===== src/rtl/srt_div_pkg.sv =====
// ---------------------------------------------------------------------------
// srt_div_pkg
// Shared definitions for the RISC-V M-extension divide front-end:
//   - div_op_e    : request opcode encodings (DIV, DIVU, REM, REMU)
//   - div_state_e : controller FSM state encodings
//   - DIV_ZERO_Q  : quotient returned for a divide by zero (all ones)
//   - INT_MIN     : most negative signed value (0x80000000)
//   - neg_mod()   : two's-complement negation modulo 2^DATA_W
// ---------------------------------------------------------------------------
package srt_div_pkg;

   localparam int DATA_W = 32;

   typedef enum logic [1:0] {
      OP_DIV  = 2'b00,
      OP_DIVU = 2'b01,
      OP_REM  = 2'b10,
      OP_REMU = 2'b11
   } div_op_e;

   typedef enum logic [2:0] {
      ST_IDLE  = 3'd0,
      ST_START = 3'd1,
      ST_WAIT  = 3'd2,
      ST_RESP  = 3'd3,
      ST_DRAIN = 3'd4
   } div_state_e;

   localparam logic [DATA_W-1:0] DIV_ZERO_Q = 32'hFFFF_FFFF;
   localparam logic [DATA_W-1:0] INT_MIN    = 32'h8000_0000;

   // Negation wraps: INT_MIN negates to itself, which is the right
   // unsigned magnitude for the core.
   function automatic logic [DATA_W-1:0] neg_mod(input logic [DATA_W-1:0] x);
      return (~x) + 32'd1;
   endfunction

endpackage


===== src/rtl/srt_div_sign_fix.sv =====
// ---------------------------------------------------------------------------
// srt_div_sign_fix
// Combinational sign handling shared by both ends of a divide.
//   fix_mode=0 : val_a/val_b are the request operands. Produces operand
//                magnitudes, result sign flags, the special-case flag and,
//                in sel_data, the op-selected special-case result.
//   fix_mode=1 : val_a/val_b are the core quotient/remainder. sel_data is
//                the op-selected value negated per neg_q_in/neg_r_in.
// Ports:
//   op                 opcode, selects signedness and quotient/remainder
//   neg_q_in, neg_r_in stored sign flags (used in fix_mode=1)
//   abs_a, abs_b       operand magnitudes
//   neg_q, neg_r       sign flags derived from the operands
//   special            operands resolve without the core (fix_mode=0 only)
//   sel_data           selected result value
// ---------------------------------------------------------------------------
module srt_div_sign_fix
   import srt_div_pkg::*;
(
   input  logic              fix_mode,
   input  div_op_e           op,
   input  logic [DATA_W-1:0] val_a,
   input  logic [DATA_W-1:0] val_b,
   input  logic              neg_q_in,
   input  logic              neg_r_in,
   output logic [DATA_W-1:0] abs_a,
   output logic [DATA_W-1:0] abs_b,
   output logic              neg_q,
   output logic              neg_r,
   output logic              special,
   output logic [DATA_W-1:0] sel_data
);

   logic              is_signed_s;
   logic              is_rem_s;
   logic              b_zero_s;
   logic              a_zero_s;
   logic              ovf_s;
   logic [DATA_W-1:0] sp_q_s;
   logic [DATA_W-1:0] sp_r_s;
   logic [DATA_W-1:0] fix_q_s;
   logic [DATA_W-1:0] fix_r_s;

   // Op decode, magnitudes, special-case detection and result selection.
   always_comb begin
      is_signed_s = 1'b0;
      is_rem_s    = 1'b0;
      case (op)
         OP_DIV:  begin is_signed_s = 1'b1; is_rem_s = 1'b0; end
         OP_DIVU: begin is_signed_s = 1'b0; is_rem_s = 1'b0; end
         OP_REM:  begin is_signed_s = 1'b1; is_rem_s = 1'b1; end
         OP_REMU: begin is_signed_s = 1'b0; is_rem_s = 1'b1; end
         default: begin is_signed_s = 1'b0; is_rem_s = 1'b0; end
      endcase

      abs_a = (is_signed_s && val_a[DATA_W-1]) ? neg_mod(val_a) : val_a;
      abs_b = (is_signed_s && val_b[DATA_W-1]) ? neg_mod(val_b) : val_b;
      neg_q = is_signed_s & (val_a[DATA_W-1] ^ val_b[DATA_W-1]);
      neg_r = is_signed_s & val_a[DATA_W-1];

      b_zero_s = (val_b == 32'h0000_0000);
      a_zero_s = (val_a == 32'h0000_0000);
      ovf_s    = is_signed_s && (val_a == INT_MIN) && (val_b == DIV_ZERO_Q);

      // Divide-by-zero wins over the other cases (0/0 still yields all ones).
      if (b_zero_s) begin
         sp_q_s = DIV_ZERO_Q;
         sp_r_s = val_a;
      end else if (ovf_s) begin
         sp_q_s = INT_MIN;
         sp_r_s = 32'h0000_0000;
      end else begin
         sp_q_s = 32'h0000_0000;
         sp_r_s = 32'h0000_0000;
      end

      special = ~fix_mode & (b_zero_s | ovf_s | a_zero_s);

      fix_q_s = neg_q_in ? neg_mod(val_a) : val_a;
      fix_r_s = neg_r_in ? neg_mod(val_b) : val_b;

      if (fix_mode) begin
         sel_data = is_rem_s ? fix_r_s : fix_q_s;
      end else begin
         sel_data = is_rem_s ? sp_r_s : sp_q_s;
      end
   end

endmodule


===== src/rtl/srt_div_ctrl.sv =====
// ---------------------------------------------------------------------------
// srt_div_ctrl
// Divide front-end between execute-stage issue and an unsigned SRT core.
// Accepts DIV/DIVU/REM/REMU, resolves divide-by-zero, signed overflow and
// zero dividend locally, otherwise runs the core start/finish protocol and
// sign-corrects the result. One result is returned per request.
// Ports:
//   req_*                 request handshake (req_ready only in IDLE, not
//                         while flush is high)
//   resp_*                response handshake, resp_data held until taken
//   flush                 kill in-flight request; result discarded
//   busy                  controller not idle
//   core_start            one-cycle start pulse to the core
//   core_dividend/divisor operand magnitudes, held while the core runs
//   core_quotient/reminder core results, sampled only on finish
//   core_finish/core_error core completion (error treated as finish)
// ---------------------------------------------------------------------------
module srt_div_ctrl
   import srt_div_pkg::*;
#(
   parameter int DW = DATA_W
)(
   input  logic          clk,
   input  logic          rst,
   input  logic          flush,
   input  logic          req_valid,
   output logic          req_ready,
   input  logic [1:0]    req_op,
   input  logic [DW-1:0] req_a,
   input  logic [DW-1:0] req_b,
   output logic          resp_valid,
   input  logic          resp_ready,
   output logic [DW-1:0] resp_data,
   output logic          busy,
   output logic          core_start,
   output logic [DW-1:0] core_dividend,
   output logic [DW-1:0] core_divisor,
   input  logic [DW-1:0] core_quotient,
   input  logic [DW-1:0] core_reminder,
   input  logic          core_finish,
   input  logic          core_error
);

   div_state_e    state_q,      state_d;
   div_op_e       op_q,         op_d;
   logic          neg_quo_q,    neg_quo_d;
   logic          neg_rem_q,    neg_rem_d;
   logic [DW-1:0] dividend_q,   dividend_d;
   logic [DW-1:0] divisor_q,    divisor_d;
   logic          resp_valid_q, resp_valid_d;
   logic [DW-1:0] resp_data_q,  resp_data_d;
   logic          core_start_q, core_start_d;

   logic          fix_mode_s;
   div_op_e       sf_op_s;
   logic [DW-1:0] sf_a_s;
   logic [DW-1:0] sf_b_s;
   logic [DW-1:0] abs_a_s;
   logic [DW-1:0] abs_b_s;
   logic          neg_q_s;
   logic          neg_r_s;
   logic          special_s;
   logic [DW-1:0] sel_data_s;
   logic          done_s;
   logic          accept_s;

   // One sign-fix instance: decodes the request in IDLE, corrects the core
   // result in WAIT. The two uses never overlap in time.
   assign fix_mode_s = (state_q == ST_WAIT);
   assign sf_op_s    = fix_mode_s ? op_q          : div_op_e'(req_op);
   assign sf_a_s     = fix_mode_s ? core_quotient : req_a;
   assign sf_b_s     = fix_mode_s ? core_reminder : req_b;

   srt_div_sign_fix u_sign_fix (
      .fix_mode (fix_mode_s),
      .op       (sf_op_s),
      .val_a    (sf_a_s),
      .val_b    (sf_b_s),
      .neg_q_in (neg_quo_q),
      .neg_r_in (neg_rem_q),
      .abs_a    (abs_a_s),
      .abs_b    (abs_b_s),
      .neg_q    (neg_q_s),
      .neg_r    (neg_r_s),
      .special  (special_s),
      .sel_data (sel_data_s)
   );

   assign done_s        = core_finish | core_error;
   assign req_ready     = (state_q == ST_IDLE) & ~flush;
   assign accept_s      = req_valid & req_ready;
   assign busy          = (state_q != ST_IDLE);
   assign resp_valid    = resp_valid_q;
   assign resp_data     = resp_data_q;
   assign core_start    = core_start_q;
   assign core_dividend = dividend_q;
   assign core_divisor  = divisor_q;

   // Next-state, operand capture and result capture.
   always_comb begin
      state_d      = state_q;
      op_d         = op_q;
      neg_quo_d    = neg_quo_q;
      neg_rem_d    = neg_rem_q;
      dividend_d   = dividend_q;
      divisor_d    = divisor_q;
      resp_valid_d = resp_valid_q;
      resp_data_d  = resp_data_q;
      core_start_d = 1'b0;

      case (state_q)
         ST_IDLE: begin
            if (accept_s) begin
               op_d      = div_op_e'(req_op);
               neg_quo_d = neg_q_s;
               neg_rem_d = neg_r_s;
               if (special_s) begin
                  resp_data_d  = sel_data_s;
                  resp_valid_d = 1'b1;
                  state_d      = ST_RESP;
               end else begin
                  dividend_d   = abs_a_s;
                  divisor_d    = abs_b_s;
                  core_start_d = 1'b1;
                  state_d      = ST_START;
               end
            end else begin
               state_d = ST_IDLE;
            end
         end
         ST_START: begin
            // The core was started this cycle, so a flush must still drain it.
            if (flush) begin
               state_d = ST_DRAIN;
            end else begin
               state_d = ST_WAIT;
            end
         end
         ST_WAIT: begin
            if (done_s) begin
               if (flush) begin
                  state_d = ST_IDLE;
               end else begin
                  resp_data_d  = sel_data_s;
                  resp_valid_d = 1'b1;
                  state_d      = ST_RESP;
               end
            end else if (flush) begin
               state_d = ST_DRAIN;
            end else begin
               state_d = ST_WAIT;
            end
         end
         ST_RESP: begin
            if (resp_ready | flush) begin
               resp_valid_d = 1'b0;
               state_d      = ST_IDLE;
            end else begin
               state_d = ST_RESP;
            end
         end
         ST_DRAIN: begin
            if (done_s) begin
               state_d = ST_IDLE;
            end else begin
               state_d = ST_DRAIN;
            end
         end
         default: begin
            resp_valid_d = 1'b0;
            state_d      = ST_IDLE;
         end
      endcase
   end

   // State and datapath registers.
   always_ff @(posedge clk or posedge rst) begin
      if (rst) begin
         state_q      <= ST_IDLE;
         op_q         <= OP_DIV;
         neg_quo_q    <= 1'b0;
         neg_rem_q    <= 1'b0;
         dividend_q   <= 32'h0000_0000;
         divisor_q    <= 32'h0000_0000;
         resp_valid_q <= 1'b0;
         resp_data_q  <= 32'h0000_0000;
         core_start_q <= 1'b0;
      end else begin
         state_q      <= state_d;
         op_q         <= op_d;
         neg_quo_q    <= neg_quo_d;
         neg_rem_q    <= neg_rem_d;
         dividend_q   <= dividend_d;
         divisor_q    <= divisor_d;
         resp_valid_q <= resp_valid_d;
         resp_data_q  <= resp_data_d;
         core_start_q <= core_start_d;
      end
   end

endmodule


===== config.mk =====
export PLATFORM = asap7
export DESIGN_NAME = srt_div_ctrl
export DESIGN_NICKNAME = d
export VERILOG_FILES = /design/src/rtl/srt_div_pkg.sv /design/src/rtl/srt_div_sign_fix.sv /design/src/rtl/srt_div_ctrl.sv
export SDC_FILE = /design/constraint.sdc
export NUM_CORES = 1
export LEC_CHECK = 0
export BUFFER_PORTS_ARGS = -buffer_cell BUFx3_ASAP7_75t_R
export CORE_MARGIN = 1
export CORE_UTILIZATION = 54
export CORNER = BC
export DETAILED_ROUTE_END_ITERATION = 10
export PLACE_DENSITY = 0.78
export SYNTH_ARGS = -nofsm -noshare
export SYNTH_HDL_FRONTEND = slang
export SYNTH_SLANG_ARGS = --single-unit
export TNS_END_PERCENT = 10

===== constraint.sdc =====
# times in ps, capacitances in fF
create_clock -name clk -period 770 [get_ports clk]
set_input_delay 77 -clock clk [delete_from_list [all_inputs] [get_ports clk]]
set_output_delay 77 -clock clk [all_outputs]
set_load 3 [all_outputs]

# [Yosys cells after proc, flatten, opt, wreduce, memory -nomap -nowiden]
# Cells that the tools add are included.
[word_totals] reg_bits=105 inputBits=137 out_inout_bits=100 word_cells=97
[op_classes] add_sub_neg=2 eq_ne=14 muxes=37 n_bitwise=16 reduce_logical=19
[op_table] operator="$mux W32" count=16
[op_table] operator="$add A32 B1 Y32 const B" count=2
[op_table] operator="$eq A32 B32 Y1 const B" count=2
[op_table] operator="$logic_not A32 Y1" count=2
[op_table] operator="$not A32 Y32" count=2
[op_table] operator="$pmux W32 S2" count=1
[op_table] operator="$pmux W3 S5" count=1
[op_table] operator="$mux W3" count=4
[op_table] operator="$reduce_or A2 Y1" count=5
[op_table] operator="$mux W1" count=8
[op_table] operator="$mux W2" count=4
[op_table] operator="$ne A2 B2 Y1 const B" count=4
[op_table] operator="$eq A3 B2 Y1 const B" count=2
[op_table] operator="$reduce_and A6 Y1" count=1
[op_table] operator="$and A1 B1 Y1" count=5
[op_table] operator="$reduce_and A5 Y1" count=1
[op_table] operator="$eq A2 B2 Y1 const B" count=2
[op_table] operator="$logic_and A1 B1 Y1" count=4
[op_table] operator="$not A1 Y1" count=4
[op_table] operator="$or A1 B1 Y1" count=4
[op_table] operator="$pmux W1 S2" count=2
[op_table] operator="$pmux W1 S4" count=1
[op_table] operator="$eq A3 B1 Y1 const B" count=1
[op_table] operator="$eq A3 B3 Y1 const B" count=1
[op_table] operator="9 further kinds" count=9

# [Logic depth before layout (Yosys ltp)]
# Gate-level depths: netlist of run 1.
[depth] ltp_word=14 depth_mapped=15 mapped_depth_nobuf=9

# [Cells and area by module]
# A second synthesis of run 1 with hierarchy kept.
[unflattened] hier_cells=1144 hier_area_um2=143.161
[by_module_without_submodules] module="srt_div_ctrl" instances=1 cells_per_inst=626 area_each_um2=87.086 seq_area_each_um2=39.803
[by_module_without_submodules] module="srt_div_sign_fix" instances=1 cells_per_inst=518 area_each_um2=56.075 seq_area_each_um2=0.000

# [Worst setup path before layout of run 1]
# No wires, ideal clock.
[synth_path] kind="input to register" from="in core_quotient[4]" to="reg resp_data_q[23], in the netlist resp_data[23]" setup_time_ps=15.3 t_arrival_ps=336.0 required_time_ps=754.7 slack_ps=418.7 path_stages=12 path_buffers=3 path_cell_list="OR4x1 OR3x1 AOI221x1 AND4x1 AND4x1 BUFx6f AOI221x1 OA21x2 BUFx6f BUFx12f AO221x1 OAI21x1"
[synth_via] elab_chain_cells=9 elab_cells_between_ends=20 classes_between="add/sub (1); eq/ne (2); mux (9); bitwise (4); reduce/logical (4)"
[synth_lines] element="start: declaration" line="srt_div_ctrl.sv:38" rtl="input logic [DW-1:0] core_quotient,"
[synth_lines] element="$mux W32 (*)" line="srt_div_ctrl.sv:71" rtl="assign sf_a_s = fix_mode_s ? core_quotient : req_a;"
[synth_lines] element="$not A32 Y32 / $eq A32 B32 Y1 (equally long branches)" line="srt_div_pkg.sv:35, srt_div_sign_fix.sv:63"
[synth_lines] element="$add A32 B1 Y32 / $logic_and A1 B1 Y1 (equally long branches)" line="srt_div_pkg.sv:35, srt_div_sign_fix.sv:63"
[synth_lines] element="$mux W32 / $logic_and A1 B1 Y1 (equally long branches)" line="srt_div_sign_fix.sv:79, srt_div_sign_fix.sv:63"
[synth_lines] element="$mux W32 / $or A1 B1 Y1 (equally long branches)" line="srt_div_sign_fix.sv:83, srt_div_sign_fix.sv:77"
[synth_lines] element="$mux W32 / $or A1 B1 Y1 (equally long branches)" line="srt_div_sign_fix.sv:82, srt_div_sign_fix.sv:77"
[synth_lines] element="$mux W32, or another cell as far along" line="srt_div_ctrl.sv:141" rtl="if (flush) begin"
[synth_lines] element="$mux W32, or another cell as far along" line="srt_div_ctrl.sv:140" rtl="if (done_s) begin"
[synth_lines] element="$pmux W32 S2 / $reduce_and A5 Y1 (equally long branches)"
[synth_lines] element="end signal: assignment" line="srt_div_ctrl.sv:196" rtl="resp_data_q <= resp_data_d;"
[synth_lines] element="end: declaration" line="srt_div_ctrl.sv:51" rtl="logic [DW-1:0] resp_data_q, resp_data_d;"
# Every way passes the cells marked *; elsewhere a longest branch is shown, timed or not. The select of a mux whose other input is x is not followed.
# A chain may end at the register's enable or synchronous reset.

# [Worst setup path after layout of run 1]
[layout_path] from="reg state_q[2]" to="reg divisor_q[0], in the netlist core_divisor[0]"
[layout_via] elab_chain_cells=12 elab_cells_between_ends=30 classes_between="add/sub (1); eq/ne (6); mux (5); bitwise (8); reduce/logical (10)"
[layout_lines] element="start: declaration" line="srt_div_ctrl.sv:44" rtl="div_state_e state_q, state_d;"
[layout_lines] element="start signal: assignment" line="srt_div_ctrl.sv:189" rtl="state_q <= state_d;"
[layout_lines] element="$eq A3 B2 Y1" line="srt_div_ctrl.sv:69" rtl="assign fix_mode_s = (state_q == ST_WAIT);"
[layout_lines] element="$mux W2" line="srt_div_ctrl.sv:70" rtl="assign sf_op_s = fix_mode_s ? op_q : div_op_e'(req_op);"
[layout_lines] element="$eq A2 B2 Y1, or another cell as far along" line="srt_div_sign_fix.sv:48" rtl="case (op)"
[layout_lines] element="$reduce_or A2 Y1 (no line)"
[layout_lines] element="$pmux W1 S2" line="srt_div_sign_fix.sv:48"
[layout_lines] element="$logic_and A1 B1 Y1 (2 in a row)" line="srt_div_sign_fix.sv:63" rtl="ovf_s = is_signed_s && (val_a == INT_MIN) && (val_b == DIV_ZERO_Q);"
[layout_lines] element="$or A1 B1 Y1 (2 in a row)" line="srt_div_sign_fix.sv:77" rtl="special = ~fix_mode & (b_zero_s | ovf_s | a_zero_s);"
[layout_lines] element="$and A1 B1 Y1" line="srt_div_sign_fix.sv:77"
[layout_lines] element="$not A1 Y1 (no line)"
[layout_lines] element="$reduce_and A3 Y1 (no line)"
[layout_lines] element="end signal: assignment" line="srt_div_ctrl.sv:194" rtl="divisor_q <= divisor_d;"
[layout_lines] element="end: declaration" line="srt_div_ctrl.sv:49" rtl="logic [DW-1:0] divisor_q, divisor_d;"
# Parallel ways exist; a longest one is shown, timed or not.

==> results of run 1 <==
-- layer usage --
metal	vias to the layer above	global-route usage	part of all wire
M7	-	0.00165	0.0011
M6	2	0.000900	0.00045
M5	2	0.0471	0.048
M4	193	0.0502	0.16
M3	1313	0.302	0.48
M2	6992	0.335	0.31
M1	4637	-	-
-- where the power goes --
group / switching, mW / internal [mW] / leakage, nW
sequential: 0.0703 / 0.348 / 12.1
combinational: 0.480 / 0.490 / 84.1
clock: 0.0830 / 0.0363 / 1.25
-- synthesized netlist by cell type (all sizes together), types with 18 or more instances --
master / n
AOI21: 51
XOR2: 31
OR3: 49
INV: 122
NOR2: 44
AND4: 32
XNOR2: 57
OAI21: 68
OR4: 28
AND3: 87
AO21: 191
DFFASRHQN: 105
OA21: 62
AND2: 50
OA211: 18
NAND2: 39
BUF: 92
OR2: 26
-- cell type report --
type | count | area (um2)
clock inverters | 7 | 1.34
flip-flops and latches | 105 | 39.8
repair buffers | 243 | 21.4
tie cells | 105 | 4.59
inverters | 122 | 5.37
multi-input cells | 888 | 94.5
fillers | 1544 | 95.5
clock buffers | 9 | 0.919
well taps | 120 | 3.50
-- worst max-delay path by stage --
stage	endpoint	slack, ps	cells past startpoint
4_1_cts	core_divisor[0]	171	10
5_1_grt	core_divisor[0]	139	10
2_1_floorplan	resp_data[23]	419	12
6_report	core_divisor[0]	152	10
3_5_place_dp	core_divisor[0]	173	10
3_3_place_gp	core_divisor[1]	181	10
-- worst register-to-register path, delay by kind of cell (launching register included) --
family,cells,stage delay (ps)
compound gates,3,138
simple gates,4,216
buf+inv,3,194
flops,1,68
-- state kept, by name, indices dropped and copies added (netlist names) --
signal and cells:
neg_quo_q 1, core_divisor 32, core_start 1, state_q 3
op_q 2, neg_rem_q 1, resp_valid 1, resp_data 32
core_dividend 32
-- through the flow --
stage | utilization | setup WS (ps) | std cells
3_5_place_dp | 0.634 | 173 | 1583
2_1_floorplan | - | 419 | 1312
3_3_place_gp | 0.634 | 181 | 1583
6_report | 0.642 | 152 | 1599
4_1_cts | 0.642 | 171 | 1599
5_1_grt | 0.642 | 139 | 1599
-- cell families after synthesis --
| logic type | synth area share |
|---|---|
| and+or+nand+nor | 0.230 |
| AOI/OAI and AO/OA | 0.314 |
| buffers and inverters | 0.0904 |
| other | 0.000296 |
| xor gates and xnor gates | 0.0956 |
| DFF | 0.270 |
-- layout by cell type (no fill, tap or decap), types with 9 or more instances in the layout --
cell type,count
NOR2x1,44
BUFx4,9
DFFASRHQNx1,105
OAI21x1,68
AND4x1,31
AND2x2,48
OR3x1,49
OR4x1,28
OA21x2,62
AND3x1,86
NAND2x1,37
OA211x2,18
AO21x1,191
BUFx3,241
AOI21x1,51
XOR2x2,31
OR2x2,26
TIEHIx1,105
AO221x1,10
INVx1,120
XNOR2x2,57
==> impl_metrics.csv, run 1 <==
group,metric,value,unit
finish,final_cell_area,171,um2
routing,ant_nets,0,
clocking,holdBufCountCts,0,
timing,min_period,618,ps
floorplanning,core_area,267,um2
power_and_ir_drop,cellPowerDensity,8800,nW/um2
worst_setup_path,critPathLaunchType,"register",
worst_setup_path,cp_cell_sequence,"AND2x4 > NAND2x2 > BUFx6f > BUFx3 > AOI21x1 > AND4x1 > AND2x2 > AO211x2 > INVx1 > OA21x2",
routing,first_pass_iters,4,
yosys,avgSynthCellArea,0.122,um2
floorplanning,start_util,0.553,
hold_path,whs_path_depth,1,
outcome,outcome,"completed",
clocking,clk_latency,52,ps
yosys,synth_area_leaders,"DFFASRHQNx1 27%, AO21x1 11%, XNOR2x2 6.2%, OAI21x1 5.4%, AND3x1 5.1%",
routing,vias,13100,
global_routing,grt_pass1_wl,6.48,mm
power_and_ir_drop,power.total,1.51,mW
worst_setup_path,rr_worst_depth,10,
timing,finClkSkew,3.67,ps
routing,post_drt_via_cell_ratio,8.22,
timing,hold_violations,0,
worst_setup_path,cp_data_required_time,820,ps
timing,max-slew-margin-rel,0.235,
timing,setup_viol,0,
global_routing,grt_max_degree,76,
finish,diodes,0,
worst_setup_path,slowest_delay,88,ps
finish,final_nets,1611,
yosys,ys_ff_latch,105,
clocking,cts.path.max_buffers,2,
worst_setup_path,slowest_stage,"INVx1",
timing,final.setup.tns,0,ps
floorplanning,die_area,344,um2
timing,rsz0062_at_grt,"false",
floorplanning,dieWidth,18.5,um
placed_design,dp_hpwl,3.41,mm
power_and_ir_drop,ir_drop,4550,uV
yosys,dominantRegCellSynth,"DFFASRHQNx1",
clocking,cts_tree,"done",
floorplanning,die_y,18.5,um
floorplanning,pin_count,237,
worst_setup_path,crit_path_end_kind,"register",
routing,wl_m3,2.14,mm
hold_path,min-delay-start,"resp_data[5]",
timing,fin_hold_ws,39.1,ps
routing,wl_m4,702,um
hold_path,hold_path.class,"register to register",
yosys,yosysWarnings,1,
timing,slew_viol_final,0,
worst_setup_path,cp_top_family,"simple AND/OR/NAND/NOR gates",
finish,area_growth,16.0,%
routing,finalWirelength,4.43,mm
yosys,async_flop_share,1.00,
worst_setup_path,crit_buf_inv,3,
worst_setup_path,cp_max_fo,75,
worst_setup_path,r2r-end,"core_divisor[0]",
worst_setup_path,critPathArrivalTime,668,ps
clocking,htree_levels,3,
power_and_ir_drop,leakagePower,97.5,nW
yosys,synth-seq-area-share,0.270,
worst_setup_path,timing.rr.start,"state_q[2]",
yosys,synth_top_area_cell,"DFFASRHQNx1",
clocking,cts_buffers,9,
worst_setup_path,rrSetupSlack,152,ps
yosys,netlist_area,148,um2
yosys,synth_top_area_frac,0.270,
worst_setup_path,critPathKind,"register to register",
hold_path,hold_end,"resp_data[5]",
routing,drc,0,
clocking,cts.clk_slew.worst_paths,31,ps
floorplanning,num_rows,60,
clocking,postCtsSetupRepairBufs,0,
clocking,cts_root_buffer,"BUFx4",
worst_setup_path,startpoint,"state_q[2]",
placed_design,dpl-instance-area,169,um2
clocking,cts-resized-gates,0,
global_routing,grt_overflow_total,0,
routing,wire_per_inst,2.77,um
yosys,syn_inst,1208,
global_routing,grt_pass1_vias,11600,
routing,drt-m2-wl,1.37,mm
global_routing,grt_use_total,0.150,
placed_design,place_congestion,0.646,
yosys,yosysUniqueCellTypes,43,
timing,worst_pin_slew,245,ps
timing,finalCritPeriodShare,0.803,
routing,drtIter0Drc,380,
run,cap_violations,0,
placed_design,portBuffers,236,
finish,layout-drive-gt1-share,0.353,
clocking,cts_sinks,105,
timing,max_freq,1620,MHz
(Power assumes the default switching activity.)
==> run 2, diff against run 1 <==
==> constraint.sdc (replaced) <==
# times in ps, capacitances in fF
create_clock -name clk -period 590 [get_ports clk]
set_input_delay 59 -clock clk [delete_from_list [all_inputs] [get_ports clk]]
set_output_delay 59 -clock clk [all_outputs]
set_load 3 [all_outputs]
==> run 2 against run 1 <==
Against the previous run:
- worst setup slack worse by 140 ps
- sequential share of layout area about the same
- non-clock buffer count up 6
- cell area up 0.16%
- die area unchanged
- count of clock-buffer cells in the layout up 2
- maximum frequency up 7.0%
- combinational power up 31%
==> impl_metrics.csv, run 2 (synthesis gave the netlist of run 1 again) <==
group,metric,value,unit
clocking,cts.clk_slew.worst_paths,28,ps
finish,final_cell_mix,"248 x BUFx3, 191 x AO21x1, 120 x INVx1",
finish,final_nets,1617,
clocking,holdBufCountCts,0,
global_routing,grt_use_total,0.151,
global_routing,grt_overflow_total,0,
clocking,postCtsSetupRepairBufs,0,
clocking,clk_latency,54,ps
routing,wire_per_inst,2.74,um
outcome,outcome,"completed",
placed_design,place_inst,1589,
timing,min_period,578,ps
clocking,cts.path.max_buffers,2,
power_and_ir_drop,ir_drop,5790,uV
finish,diodes,0,
global_routing,grt_pass1_wl,6.52,mm
clocking,cts_sinks,105,
finish,layout_commonest_cell,"BUFx3",
timing,finClkSkew,5.64,ps
placed_design,place_congestion,0.624,
power_and_ir_drop,power.total,1.99,mW
routing,drtIter0Drc,317,
global_routing,grt_pass1_vias,11500,
clocking,cts_root_buffer,"BUFx4",
floorplanning,die_y,18.5,um
worst_setup_path,critPathLaunchType,"register",
worst_setup_path,crit_path_end_kind,"register",
global_routing,grt_max_degree,55,
timing,worst_pin_slew,255,ps
run,cap_violations,0,
placed_design,portBuffers,236,
finish,finalNonFillerCells,1605,
placed_design,dp_hpwl,3.43,mm
timing,finalCritPeriodShare,0.979,
routing,vias,13300,
timing,rsz0062_at_grt,"false",
finish,area_growth,16.2,%
floorplanning,start_util,0.553,
power_and_ir_drop,leakagePower,98.2,nW
timing,max-slew-margin-rel,0.205,
timing,setup_viol,0,
routing,drc,0,
floorplanning,num_rows,60,
clocking,cts_buffers,9,
power_and_ir_drop,cellPowerDensity,11600,nW/um2
hold_path,hold_path.class,"primary input to register",
worst_setup_path,cp_data_required_time,629,ps
worst_setup_path,critPathKind,"register to register",
finish,fillers,1521,
clocking,cts_tree,"done",
routing,ant_nets,0,
clocking,cts-resized-gates,0,
floorplanning,core_area,267,um2
floorplanning,dieWidth,18.5,um
worst_setup_path,critPathArrivalTime,616,ps
routing,first_pass_iters,4,
worst_setup_path,cp_max_fo,48,
floorplanning,pin_count,237,
timing,hold_violations,0,
timing,max_freq,1730,MHz
routing,finalWirelength,4.40,mm
timing,slew_viol_final,0,
floorplanning,die_area,344,um2
clocking,htree_levels,3,
routing,post_drt_via_cell_ratio,8.26,
finish,layout-drive-gt1-share,0.356,
timing,final.setup.tns,0,ps
run 2: changes by cell type in the layout (fill, tap and decap cells not counted):
cell | previous run | this run
BUFx3 | 241 | 248
CKINVDCx5p33 | 2 | 0
INVx3 | 2 | 0
BUFx12 | 0 | 1
BUFx6f | 2 | 1
BUFx8 | 0 | 1
INVx4 | 0 | 1
INVx5 | 2 | 3
run 2: layout make-up:
cell class              count  area (um2)  share of cell area
clock buffers              11        1.33             0.00773
well taps                 120        3.50              0.0204
tie cells                 105        4.59              0.0268
flip-flops and latches    105        39.8               0.232
multi-input cells         888        94.5               0.550
repair buffers            249        21.8               0.127
clock inverters             5       0.744             0.00433
inverters                 122        5.37              0.0313
run 2: critical path, stage by stage, from the launching register on:
cell and delay (ps):
DFFASRHQNx1 71, AND2x4 38, AND2x4 39, AOI221x1 67
AND3x1 47, AND3x4 33, AO21x1 21, AO211x2 52
INVx1 82, OA21x2 31
run 2: worst paths after layout:
path | startpoint | endpoint | cells after the start | slack [ps]
setup reg to reg | state_q[0] | core_dividend[21] | 9 | 12
min in group asynchronous | rst | core_dividend[8] | 2 | 29
max in group asynchronous | rst | resp_data[31] | 3 | 454
hold reg to reg | resp_data[11] | resp_data[11] | 1 | 39
setup / recovery | state_q[0] | core_dividend[21] | 9 | 12
hold / removal | req_op[0] | op_q[0] | 2 | 20
run 2: power breakdown:
part           switching (mW)  leakage (nW)  internal [mW]
clock                   0.104          1.49         0.0635
combinational           0.631          84.6          0.641
sequential             0.0924          12.1          0.454
run 2: layer usage:
metal  share of wire  wire, um  up-vias  global-route usage
M6                 0         0        0                   0
M4              0.16       685      174              0.0458
M5             0.037       164        2              0.0384
M7                 0         0        -                   0
M1                 -         -     4649                   -
M2              0.32      1400     7147               0.350
M3              0.49      2150     1286               0.304
run 2: metrics by stage:
step	setup slack (ps)	hold slack, ps	instance area, um2	util
after global routing	21.2	18.4	172	0.643
final	12.2	19.8	172	0.643
after CTS	64.6	19.4	172	0.643
after global placement	80.6	38.0	170	0.636
after floorplan	256	36.9	152	-
after detailed placement	71.5	38.5	170	0.636
==> run 3, diff against run 2 <==
--- a/config.mk
+++ b/config.mk
@@ -10,6 +10,7 @@
 export CORE_UTILIZATION = 54
 export CORNER = BC
 export DETAILED_ROUTE_END_ITERATION = 10
+export GPL_TIMING_DRIVEN = 0
 export PLACE_DENSITY = 0.78
 export SYNTH_ARGS = -nofsm -noshare
 export SYNTH_HDL_FRONTEND = slang
==> run 3 against run 2 <==
Against the previous run:
- global-route usage increased by 2.4 points
- critical path type unchanged
- cell count increased by 5.0%
- clock power decreased by 11%
- maximum frequency increased by 46%
- count of clock-buffer cells in the layout unchanged
- sequential share of layout area decreased by 0.92 points
- non-clock buffer count increased by 81
- critical endpoint is now resp_data[23]
- first-iteration DRC count decreased by 2.5%
- power increased by 1.3%
- clock skew decreased by 1.4 ps
- largest cell class unchanged
- routed wire length increased by 16%
- worst setup slack improved by 180 ps
==> impl_metrics.csv, run 3 (synthesis gave the netlist of run 1 again) <==
group,metric,value,unit
run,cap_violations,0,
worst_setup_path,critPathLaunchType,"register",
clocking,cts_sinks,105,
floorplanning,die_area,344,um2
finish,area_growth,21.1,%
routing,drtIter0Drc,309,
clocking,htree_levels,3,
routing,drc,0,
timing,final.setup.tns,0,ps
worst_setup_path,cp_max_fo,10,
finish,final_nets,1698,
worst_setup_path,critPathArrivalTime,436,ps
routing,vias,14100,
timing,slew_viol_final,0,
global_routing,grt_overflow_total,0,
timing,finalCritPeriodShare,0.671,
global_routing,grt_pass1_vias,12300,
outcome,outcome,"completed",
timing,max-slew-margin-rel,0.708,
finish,layout-drive-gt1-share,0.388,
timing,max_freq,2530,MHz
clocking,cts.path.max_buffers,2,
hold_path,hold_path.class,"primary input to async pin",
timing,worst_pin_slew,93.3,ps
floorplanning,dieWidth,18.5,um
clocking,cts.clk_slew.worst_paths,25,ps
global_routing,grt_use_total,0.175,
timing,min_period,396,ps
timing,hold_violations,0,
routing,finalWirelength,5.12,mm
routing,first_pass_iters,4,
placed_design,portBuffers,236,
clocking,cts_buffers,9,
power_and_ir_drop,leakagePower,106,nW
clocking,holdBufCountCts,0,
clocking,cts_root_buffer,"BUFx4",
floorplanning,core_area,267,um2
global_routing,grt_pass1_wl,7.29,mm
worst_setup_path,startpoint,"state_q[1]",
routing,ant_nets,0,
clocking,clk_latency,52,ps
worst_setup_path,critPathKind,"register to register",
timing,rsz0062_at_grt,"false",
routing,wire_per_inst,3.04,um
floorplanning,pin_count,237,
placed_design,place_congestion,0.706,
floorplanning,num_rows,60,
worst_setup_path,cp_data_required_time,630,ps
global_routing,grt_max_degree,42,
floorplanning,start_util,0.553,
finish,finalNonFillerCells,1686,
power_and_ir_drop,ir_drop,5840,uV
clocking,cts_tree,"done",
finish,final_cell_mix,"241 x BUFx3, 191 x AO21x1, 121 x INVx1",
clocking,postCtsSetupRepairBufs,0,
finish,layout_commonest_cell,"BUFx3",
floorplanning,die_y,18.5,um
timing,setup_viol,0,
placed_design,place_inst,1670,
routing,post_drt_via_cell_ratio,8.34,
timing,finClkSkew,4.20,ps
placed_design,dp_hpwl,4.08,mm
worst_setup_path,timing.rr.start,"state_q[1]",
power_and_ir_drop,cellPowerDensity,11300,nW/um2
worst_setup_path,crit_path_end_kind,"register",
finish,fillers,1567,
finish,diodes,0,
clocking,cts-resized-gates,0,
[run 3: changes by cell type in the layout (fill, tap and decap cells not counted), sizes merged]
cell	change
BUF	+81
[run 3: layout make-up]
type | count | area (um2) | share of cell area
repair buffers | 238 | 21.3 | 0.119
tie cells | 105 | 4.59 | 0.0257
well taps | 120 | 3.50 | 0.0196
plain buffers | 92 | 8.02 | 0.0449
flip-flops and latches | 105 | 39.8 | 0.223
clock inverters | 5 | 0.685 | 0.00383
inverters | 122 | 5.35 | 0.0299
multi-input cells | 888 | 94.5 | 0.528
clock buffers | 11 | 1.06 | 0.00595
[run 3: critical path, cell delays in order (launching register included)]
cell and delay [ps]:
DFFASRHQNx1 47, INVx1 29, BUFx2 34, BUFx2 33, AND3x1 24, AO21x1 17
AND4x1 24, AND5x1 34, AOI221x1 33, OA21x2 28, BUFx6f 17, BUFx12f 18
AO221x1 26, OAI21x1 7
[run 3: per-stage QoR]
| stage | power, mW | utilization | hold WS [ps] | setup slack, ps | cell area [um2] |
|---|---|---|---|---|---|
| 2_1_floorplan | 1.48 | - | 36.9 | 256 | 152 |
| 3_3_place_gp | 1.85 | 0.661 | 38.1 | 209 | 176 |
| 3_5_place_dp | 1.86 | 0.663 | 38.3 | 208 | 177 |
| 4_1_cts | 2.00 | 0.670 | 20.7 | 205 | 179 |
| 5_1_grt | 2.06 | 0.670 | 19.7 | 194 | 179 |
| 6_report | 2.01 | 0.670 | 20.5 | 194 | 179 |
[run 3: final timing paths]
check                                         to  slack [ps]  cells past startpoint
worst min register to register      resp_data[5]          39                      1
worst max register to register     resp_data[23]         194                     13
worst max-delay path               resp_data[23]         194                     13
worst min-delay path             core_divisor[9]          20                      2
max in group asynchronous       core_divisor[18]         494                      3
min in group clk                         op_q[0]          22                      2
[run 3: power by group]
| group | switching (mW) | internal, mW | total (mW) |
|---|---|---|---|
| sequential | 0.0574 | 0.454 | 0.511 |
| combinational | 0.696 | 0.656 | 1.35 |
| clock | 0.102 | 0.0476 | 0.149 |
| total | 0.855 | 1.16 | 2.01 |
[run 3: layer usage]
layer / GRT usage / wire (um) / vias to the layer above
M1: - / - / 4811
M2: 0.378 / 1520 / 7388
M3: 0.344 / 2360 / 1603
M4: 0.0766 / 946 / 248
M5: 0.0572 / 276 / 8
M6: 0.00252 / 9 / 4
M7: 0.000823 / 4 / -
